### config.mk
export PLATFORM = ihp-sg13g2
export DESIGN_NAME = pipe_ctrl
export DESIGN_NICKNAME = d
export VERILOG_FILES = /design/src/rtl/pipe_ctrl.sv
export SDC_FILE = /design/constraint.sdc
export NUM_CORES = 1
export LEC_CHECK = 0
export BUFFER_PORTS_ARGS = -buffer_cell sg13g2_buf_1
export CORE_UTILIZATION = 45
export CTS_BUF_LIST = sg13g2_buf_16
export DETAILED_ROUTE_END_ITERATION = 7
export PLACE_DENSITY = 0.69
export SKIP_CTS_REPAIR_TIMING = 1
export SLEW_MARGIN = 20
export SYNTH_ARGS = -nofsm -noshare
export SYNTH_HDL_FRONTEND = slang
export SYNTH_SLANG_ARGS = --single-unit
### constraint.sdc
create_clock -name clk -period 3.7 [get_ports clk]
set_input_delay 0.74 -clock clk [delete_from_list [all_inputs] [get_ports clk]]
set_output_delay 0.74 -clock clk [all_outputs]
set_load 0.02 [all_outputs]
### src/rtl/pipe_ctrl.sv
// Central pipeline sequencer: merges load-use stalls, taken-branch flushes and the
// data-memory handshake into per-stage enables, with a memory-wait watchdog and
// saturating performance counters.
module pipe_ctrl #(
    parameter int unsigned MEM_TIMEOUT = 8,
    parameter int unsigned CNT_W       = 16
) (
    input  logic             clk,
    input  logic             rst,
    input  logic             hz_stall,
    input  logic             branch_taken,
    input  logic             mem_access,
    input  logic             dmem_ready,
    output logic             dmem_req,
    output logic             pc_write,
    output logic             if_id_write,
    output logic             id_ex_write,
    output logic             ex_mem_write,
    output logic             if_id_flush,
    output logic             id_ex_flush,
    output logic             mem_wb_bubble,
    output logic             halted,
    output logic [1:0]       state,
    output logic [CNT_W-1:0] stall_cnt,
    output logic [CNT_W-1:0] flush_cnt
);

    localparam logic [1:0] ST_RUN      = 2'd0;
    localparam logic [1:0] ST_MEM_WAIT = 2'd1;
    localparam logic [1:0] ST_HALT     = 2'd2;

    localparam logic [7:0]       TIMEOUT  = 8'(MEM_TIMEOUT);
    localparam logic [CNT_W-1:0] CNT_MAX  = {CNT_W{1'b1}};

    logic [1:0]       state_q, state_d;
    logic [7:0]       wait_q, wait_d;
    logic             halted_q, halted_d;
    logic [CNT_W-1:0] stall_cnt_q, stall_cnt_d;
    logic [CNT_W-1:0] flush_cnt_q, flush_cnt_d;

    logic active;
    logic mem_wait;
    logic do_flush;
    logic do_stall;

    // Priority decode: memory wait > branch flush > load-use stall > normal.
    always_comb begin
        active   = !rst && (state_q == ST_RUN || state_q == ST_MEM_WAIT);
        mem_wait = active && mem_access && !dmem_ready;
        do_flush = active && !mem_wait && branch_taken;
        do_stall = active && !mem_wait && !branch_taken && hz_stall;
    end

    // Zero-latency control outputs; all forced low in reset and HALT.
    always_comb begin
        dmem_req      = active && mem_access;
        pc_write      = active && !mem_wait && !do_stall;
        if_id_write   = active && !mem_wait && !do_stall;
        id_ex_write   = active && !mem_wait;
        ex_mem_write  = active && !mem_wait;
        if_id_flush   = do_flush;
        id_ex_flush   = do_flush || do_stall;
        mem_wb_bubble = mem_wait;
    end

    // Next-state: FSM, watchdog and saturating counters.
    always_comb begin
        state_d     = state_q;
        wait_d      = wait_q;
        halted_d    = halted_q;
        stall_cnt_d = stall_cnt_q;
        flush_cnt_d = flush_cnt_q;

        if (active) begin
            if (!pc_write && stall_cnt_q != CNT_MAX) begin
                stall_cnt_d = stall_cnt_q + 1'b1;
            end
            if (do_flush && flush_cnt_q != CNT_MAX) begin
                flush_cnt_d = flush_cnt_q + 1'b1;
            end
        end

        case (state_q)
            ST_RUN: begin
                if (mem_wait) begin
                    state_d = ST_MEM_WAIT;
                    wait_d  = 8'd1;
                end
            end
            ST_MEM_WAIT: begin
                if (mem_wait) begin
                    wait_d = wait_q + 8'd1;
                    if (wait_q + 8'd1 >= TIMEOUT) begin
                        state_d  = ST_HALT;
                        halted_d = 1'b1;
                    end
                end else begin
                    // Ready arrived or the request was withdrawn.
                    state_d = ST_RUN;
                    wait_d  = 8'd0;
                end
            end
            ST_HALT: begin
                state_d = ST_HALT;
            end
            default: begin
                state_d = ST_HALT;
                halted_d = 1'b1;
            end
        endcase
    end

    // Registered state with synchronous active-high reset.
    always_ff @(posedge clk) begin
        if (rst) begin
            state_q     <= ST_RUN;
            wait_q      <= 8'd0;
            halted_q    <= 1'b0;
            stall_cnt_q <= '0;
            flush_cnt_q <= '0;
        end else begin
            state_q     <= state_d;
            wait_q      <= wait_d;
            halted_q    <= halted_d;
            stall_cnt_q <= stall_cnt_d;
            flush_cnt_q <= flush_cnt_d;
        end
    end

    // Registered status outputs.
    always_comb begin
        state     = state_q;
        halted    = halted_q;
        stall_cnt = stall_cnt_q;
        flush_cnt = flush_cnt_q;
    end

endmodule

---- Yosys cells after proc, flatten, opt, wreduce, memory -nomap -nowiden ----
Index checks and enable logic that the tools add are counted.
word-level totals
  bits of input ports ..................... 6
  latch bits .............................. 0
  output and inout bits ................... 43
  logic and storage cells ................. 54
  RAM bits ................................ 0
  flip-flop bits (word level) ............. 43
  memories ................................ 0
  bits in read-only memories .............. 0
operators by class
  bitwise gates (word level) .............. 1
  reductions and logical operators ........ 26
  mux-type cells .......................... 10
  $mul .................................... 0
  add/sub/neg operators ................... 3
  $lt $le $gt $ge ......................... 1
  equality and inequality tests ........... 8
  shift operators ......................... 0
  divide/modulo/power cells ............... 0
operators with widths
  cell                                                  number
  adder 16 x 1 -> 16 bit (second input constant)        2
  != test 16 bit (second input constant)                2
  two-way mux 8 bit                                     2
  case mux 8 bit (2 select lines)                       1
  logical AND 1 bit                                     10
  adder 8 x 1 -> 8 bit (second input constant)          1
  >= comparator 8 x 4 -> 1 bit (second input constant)  1
  AND reduction 2 bit                                   4
  logical NOT 1 bit                                     6
  two-way mux 2 bit                                     3
  != test 2 bit (second input constant)                 2
  case mux 2 bit (2 select lines)                       1
  != test 3 x 2 -> 1 bit (second input constant)        1
  AND reduction 3 bit                                   1
  == test 2 x 1 -> 1 bit (second input constant)        1
  == test 2 bit (second input constant)                 1
  logical NOT 2 bit                                     1
  logical OR 1 bit                                      2
  two-way mux 1 bit                                     2
  != test 2 x 1 -> 1 bit (second input constant)        1
  case mux 1 bit (2 select lines)                       1
  nonzero test 2 bit                                    1
  OR reduction 2 bit                                    1
  inverter 1 bit                                        1

---- Longest topological paths before layout ----
Gate-level depths: netlist of run 1.
  depth after elaboration ................. 14
  depth in mapped cells ................... 7
  gate-level depth less buffers ........... 5

---- Least setup slack after synthesis of run 1 ----
No wires, ideal clock.
  path kind ............................... input port to output port
  start ................................... input rst
  end ..................................... output pc_write
  slack ................................... 1617 ps
  buffers on the path ..................... 2
  stages .................................. 5
  required time ........................... 2960 ps
  arrival ................................. 1343 ps
  cell sequence ........................... buf_4 -> nor2_2 -> nand2_1 -> nor2_1 -> buf_1
between the ends
  longest elaborated chain between the ends .. 10
RTL lines
  element                         RTL line  source
  start: declaration              9         input logic rst,
  logical NOT 1 bit (*)           48        active = !rst && (state_q == ST_RUN || state_q == ST_MEM_WAIT);
  logical AND 1 bit (*)           48
  logical AND 1 bit (2 in a row)  49        mem_wait = active && mem_access && !dmem_ready;
  logical NOT 1 bit               --
  logical AND 1 bit (*)           --
  logical AND 1 bit (2 in a row)  51        do_stall = active && !mem_wait && !branch_taken && hz_stall;
  logical NOT 1 bit               --
  logical AND 1 bit (*)           --
  end: declaration                15        output logic pc_write,
Every way passes the cells marked *; elsewhere a longest branch is shown, timed or not.

---- Worst setup path in the final report of run 1 ----
  start ................................... input rst
  end ..................................... output mem_wb_bubble
between the ends
  longest elaborated chain between the ends .. 4
RTL lines
  element                         RTL line  source
  logical NOT 1 bit               48
  logical AND 1 bit               48
  logical AND 1 bit (2 in a row)  49
  end: declaration                21        output logic mem_wb_bubble,
Every way passes these cells.

==> results.sh, run 1 <==
export IMPL_ys_seq_area_frac=0.4846
export IMPL_maxSlewHeadroom=0.8607
export IMPL_outcome="completed"
export IMPL_core_sq_um=9253
export IMPL_dp_hpwl_microns=6263
export IMPL_synthFlopType="dfrbpq_1"
export IMPL_ioPinCount=49
export IMPL_vias_per_cell=5.595
export IMPL_wl_metal3_microns=3544
export IMPL_cts_tree="done"
export IMPL_dieArea_sq_um=17770
export IMPL_fin_skew_ps=2.249
export IMPL_cp_end_kind="output port"
export IMPL_die_height_microns=133.3
export IMPL_taps=0
export IMPL_drc_errors=0
export IMPL_initial_core_util=0.4698
export IMPL_wl_per_cell_microns=21.09
export IMPL_numCtsBuffers=9
export IMPL_slew_viol_final=0
export IMPL_finalSetupViolations=0
export IMPL_dr_pass1_iters=4
export IMPL_totalNegativeSetupSlack_ps=0
export IMPL_fin_crit_ps=2191
export IMPL_crit_chain="buf_1, buf_1, or2_1, nor2_1, buf_1"
export IMPL_fin_crit_sh=0.5922
export IMPL_stdcell_count=380
export IMPL_synth_yosys_warnings=1
export IMPL_netlist_instances=280
export IMPL_cts_num_sinks=43
export IMPL_antenna_found_initial=0
export IMPL_p_leak_nw=265.1
export IMPL_finish_utilization=0.5818
export IMPL_drtIter0Drc=116
export IMPL_gp_congestion=0.4917
export IMPL_numPortBuffers=48
export IMPL_metal2_length_microns=4354
export IMPL_wl_metal4_microns=114
export IMPL_cts_buffer_depth=2
export IMPL_critPathArrivalTime_ps=1450
export IMPL_slowest_delay_ps=180
export IMPL_hold_slack_ps=285.8
export IMPL_synth_avg_cell_area_sq_um=15.53
export IMPL_hold_class="flop to flop"
export IMPL_syn_area_sq_um=4347
export IMPL_power_density_nw_per_um2=219.7
export IMPL_crit_top_cell="buf_1"
export IMPL_cp_required_ps=2960
export IMPL_cts_root_buf="buf_16"
export IMPL_grt_pass1_wl_microns=12840
export IMPL_drt_wl_total_microns=8013
export IMPL_synth_seq_cells=43
export IMPL_ys_types=30
export IMPL_layout_drive_gt1_share=0.03684
export IMPL_grt_ovfl_total=0
export IMPL_drv_fanout=0
export IMPL_fill_cells=512
export IMPL_clk_pin_slew_ps=20
export IMPL_clock_latency_ps=160
export IMPL_rsz0062_at_grt="false"
export IMPL_grt_max_degree=9
export IMPL_regArea_sq_um=2107
export IMPL_antenna_cells=0
export IMPL_worst_pin_slew_ps=349.2
export IMPL_final_nets=383
export IMPL_num_rows=25
export IMPL_track_usage=0.06437
export IMPL_dieWidth_microns=133.3
export IMPL_start_kind="input port"
export IMPL_critical_path_class="input port to output port"
export IMPL_grt_pass1_vias=2144
export IMPL_htree_levels=3
export IMPL_drtAntennaViolNets=0
export IMPL_crit_slowest_cell="buf_1"
export IMPL_maxCapViolCount=0
export IMPL_crit_path_max_fanout=8
export IMPL_area_delta_synth_final_pct=23.83
export IMPL_hold_violations=0
export IMPL_placed_cells=366
export IMPL_ir_drop_mv=2.472
export IMPL_max_freq_mhz=456.4
export IMPL_multiInputGateArea_sq_um=2029
export IMPL_vias=2126
-- flip-flops by register name, indices dropped and copies added, names as in the netlist --
signal     flops
wait_q         8
halted         1
state          2
flush_cnt     16
stall_cnt     16
-- worst paths after layout --
| kind | startpoint | end | slack (ps) | cells after the start |
|---|---|---|---|---|
| max | rst | mem_wb_bubble | 1510 | 5 |
| min | flush_cnt[4]$_SDFFE_PP0P_ | flush_cnt[4]$_SDFFE_PP0P_ | 290 | 1 |
| max reg2reg | flush_cnt[1]$_SDFFE_PP0P_ | flush_cnt[14]$_SDFFE_PP0P_ | 2290 | 5 |
| min reg2reg | flush_cnt[4]$_SDFFE_PP0P_ | flush_cnt[4]$_SDFFE_PP0P_ | 290 | 1 |
-- per-stage QoR --
stage               area (sq um)  power (mW)  worst slack (ps)
floorplan                   4652      0.6667              1617
global placement            4948      0.6774              1537
detailed placement          4948      0.6780              1493
CTS                         5383       1.189              1492
global route                5383       1.210              1432
finish                      5383       1.182              1509
-- final cells by class --
class | instances | share of cell area
tie | 43 | 0.05797
inverter | 16 | 0.01618
clock inverter | 5 | 0.005056
multi-input combinational | 207 | 0.3768
clock buffer | 9 | 0.07583
timing repair buffer | 57 | 0.07685
sequential | 43 | 0.3913
-- cells by family after synthesis --
logic type,synth area share
AND/OR/NAND/NOR,0.3118
AO/OA/AOI/OAI,0.1039
flip-flops,0.4846
buffers and inverters,0.04716
XOR/XNOR,0.03005
multiplexers,0.02087
other,0.001669
-- worst max-delay path, delay by kind of cell --
family	cells	cell delay [ps]
buf+inv	3	400
simple gates	2	310
-- synthesized netlist by cell type (2+ instances only) --
master / instances / area (sq um)
dfrbpq_1: 43 / 2107
nor2_1: 34 / 246.8
a21oi_1: 30 / 272.2
nand2_1: 19 / 137.9
inv_1: 16 / 87.09
o21ai_1: 16 / 145.2
nand3_1: 15 / 136.1
nand4_1: 14 / 152.4
nor3_1: 13 / 117.9
buf_1: 9 / 65.32
nor2b_1: 9 / 81.65
xnor2_1: 9 / 130.6
and2_1: 8 / 72.58
mux2_1: 5 / 90.72
nand3b_1: 5 / 63.50
nor4_1: 5 / 54.43
or2_1: 5 / 45.36
and3_1: 4 / 50.80
and4_1: 4 / 58.06
buf_4: 3 / 43.55
nor4_2: 3 / 65.32
a22oi_1: 2 / 21.70
nand2b_1: 2 / 18.14
-- routing by layer --
| metal | vias up | share of wire | GRT usage |
|---|---|---|---|
| Metal1 | 1162 | - | - |
| Metal2 | 939 | 0.54 | 0.1647 |
| Metal3 | 25 | 0.44 | 0.1004 |
| Metal4 | 0 | 0.014 | 0 |
| Metal5 | - | 0 | 0 |
-- placed cells by master, fill, tap and decap left out, types with 8 or more instances in the layout --
cell,count
nor2b_1,9
inv_1,21
nand4_1,14
a21oi_1,30
o21ai_1,16
buf_1,57
xnor2_1,9
buf_16,9
tiehi,43
dfrbpq_1,43
and2_1,8
nor3_1,13
nor2_1,34
nand3_1,15
nand2_1,19
-- power breakdown --
group	total, mW	internal, mW	switching [mW]
combinational	0.0361	0.00874	0.0274
clock	0.509	0.357	0.152
sequential	0.638	0.635	0.00295
total	1.18	1.00	0.182
(Power assumes the default switching activity.)
==> run 2: changes to the inputs <==
- PLACE_DENSITY: 0.69 -> 0.71
- clock period: 3.7 -> 1.9 ns (I/O delays scaled with it)
==> run 2 against run 1 <==
  * Via count down 1.0%
  * Non-clock buffer count down 1
  * Highest routed layer unchanged
  * Critical path type unchanged
  * Final area down 0.13%
  * Power increased by 95%
  * Register-to-register slack worse by 1800 ps
  * Sequential share of layout area up 0.053 points
  * Largest cell class unchanged
  * Worst setup slack lost 1200 ps
  * Global-route usage is essentially flat
  * Clock power increased by 94%
  * Combinational power grew 93%
  * Count of clock-buffer cells in the layout unchanged
==> results.sh, run 2 (synthesis results as in run 1) <==
export IMPL_grt_ovfl_total=0
export IMPL_worst_pin_slew_ps=323.3
export IMPL_wl_metal3_microns=3512
export IMPL_final_nets=382
export IMPL_multiInputGateArea_sq_um=2029
export IMPL_drc_errors=0
export IMPL_drv_fanout=0
export IMPL_critical_path_class="input port to output port"
export IMPL_timing_rr_start="flush_cnt[1]$_SDFFE_PP0P_"
export IMPL_antenna_found_initial=0
export IMPL_drtIter0Drc=95
export IMPL_track_usage=0.06466
export IMPL_hold_violations=0
export IMPL_rr_endpoint="flush_cnt[14]$_SDFFE_PP0P_"
export IMPL_power_density_nw_per_um2=427.9
export IMPL_gp_congestion=0.5104
export IMPL_start_kind="input port"
export IMPL_drtAntennaViolNets=0
export IMPL_numCtsBuffers=9
export IMPL_p_leak_nw=265.7
export IMPL_critPathArrivalTime_ps=1200
export IMPL_dp_hpwl_microns=6185
export IMPL_max_freq_mhz=633.7
export IMPL_fill_cells=506
export IMPL_antenna_cells=0
export IMPL_outcome="completed"
export IMPL_ir_drop_mv=5.410
export IMPL_cts_tree="done"
export IMPL_taps=0
export IMPL_cts_root_buf="buf_16"
export IMPL_grt_max_degree=9
export IMPL_cts_buffer_depth=2
export IMPL_final_common_cell="buf_1"
export IMPL_maxCapViolCount=0
export IMPL_stdcell_count=379
export IMPL_vias=2104
export IMPL_initial_core_util=0.4698
export IMPL_final_cell_mix="56 x buf_1, 43 x dfrbpq_1, 43 x tiehi"
export IMPL_fin_crit_sh=0.8305
export IMPL_maxSlewHeadroom=0.8710
export IMPL_fin_crit_ps=1578
export IMPL_crit_chain="buf_1, nor2_2, nand3_1, buf_1, inv_1, buf_1"
export IMPL_numPortBuffers=48
export IMPL_finish_utilization=0.5810
export IMPL_ioPinCount=49
export IMPL_slew_viol_final=0
export IMPL_hold_slack_ps=284.9
export IMPL_layout_drive_gt1_share=0.03694
export IMPL_fin_ws_ps=322.1
export IMPL_place_ws_ps=325.1
export IMPL_crit_slowest_cell="nand3_1"
export IMPL_dieWidth_microns=133.3
export IMPL_fin_area_sq_um=5376
export IMPL_critPathLaunch="rst"
export IMPL_drt_wl_total_microns=8095
export IMPL_crit_end="if_id_flush"
export IMPL_wl_per_cell_microns=21.36
export IMPL_dieArea_sq_um=17770
export IMPL_clock_latency_ps=160
export IMPL_htree_levels=3
export IMPL_finalSetupViolations=0
export IMPL_placed_cells=365
export IMPL_crit_path_max_fanout=6
export IMPL_num_rows=25
export IMPL_total_power_mw=2.300
export IMPL_r2r_setup_slack_ps=500
export IMPL_die_height_microns=133.3
export IMPL_grt_pass1_wl_microns=12950
export IMPL_totalNegativeSetupSlack_ps=0
export IMPL_wl_metal4_microns=49
export IMPL_vias_per_cell=5.551
export IMPL_dr_pass1_iters=4
export IMPL_rsz0062_at_grt="false"
export IMPL_metal2_length_microns=4533
export IMPL_slowest_delay_ps=260
export IMPL_area_delta_synth_final_pct=23.66
export IMPL_r2r_cells=5
export IMPL_cp_end_kind="output port"
export IMPL_hold_class="flop to flop"
export IMPL_core_sq_um=9253
export IMPL_grt_pass1_vias=2117
export IMPL_cp_required_ps=1520
export IMPL_fin_skew_ps=1.863
export IMPL_clk_pin_slew_ps=20
export IMPL_regArea_sq_um=2107
export IMPL_cts_num_sinks=43
export IMPL_post_dp_cell_area_sq_um=4941
export IMPL_crit_top_cell="buf_1"
## run 2: power breakdown
part	switching, mW	internal (mW)
Sequential	0.00628	1.24
Combinational	0.0529	0.0167
Clock	0.293	0.695
Total	0.352	1.95
## run 2: routing by layer
layer | track usage | vias up | part of all wire
Metal3 | 0.09824 | 20 | 0.43
Metal4 | 0 | 0 | 0.0061
Metal1 | - | 1165 | -
Metal2 | 0.1690 | 919 | 0.56
Metal5 | 0 | - | 0
## run 2: area by class of cell
type | instances | area share
Tie cell | 43 | 0.05805
Clock buffer | 9 | 0.07594
Inverter | 16 | 0.01620
Multi-Input combinational cell | 207 | 0.3773
Sequential cell | 43 | 0.3918
Clock inverter | 5 | 0.005062
Timing Repair Buffer | 56 | 0.07560
## run 2: worst min-delay path by stage
| stage | slack [ps] | cells after the start | endpoint | from |
|---|---|---|---|---|
| after CTS | 290 | 1 | flush_cnt[4]$_SDFFE_PP0P_ | flush_cnt[4]$_SDFFE_PP0P_ |
| after global routing | 300 | 1 | flush_cnt[4]$_SDFFE_PP0P_ | flush_cnt[4]$_SDFFE_PP0P_ |
| after detailed placement | 280 | 1 | flush_cnt[4]$_SDFFE_PP0P_ | flush_cnt[4]$_SDFFE_PP0P_ |
| after global placement | 280 | 1 | flush_cnt[4]$_SDFFE_PP0P_ | flush_cnt[4]$_SDFFE_PP0P_ |
| after floorplan | 300 | 2 | wait_q[1]$_SDFFE_PP0P_ | wait_q[1]$_SDFFE_PP0P_ |
| final | 280 | 1 | flush_cnt[4]$_SDFFE_PP0P_ | flush_cnt[4]$_SDFFE_PP0P_ |
## run 2: worst max-delay path: cells and delay by family
family                 cells  cell delay, ps
and+or+nand+nor            2             370
buffers and inverters      4             450
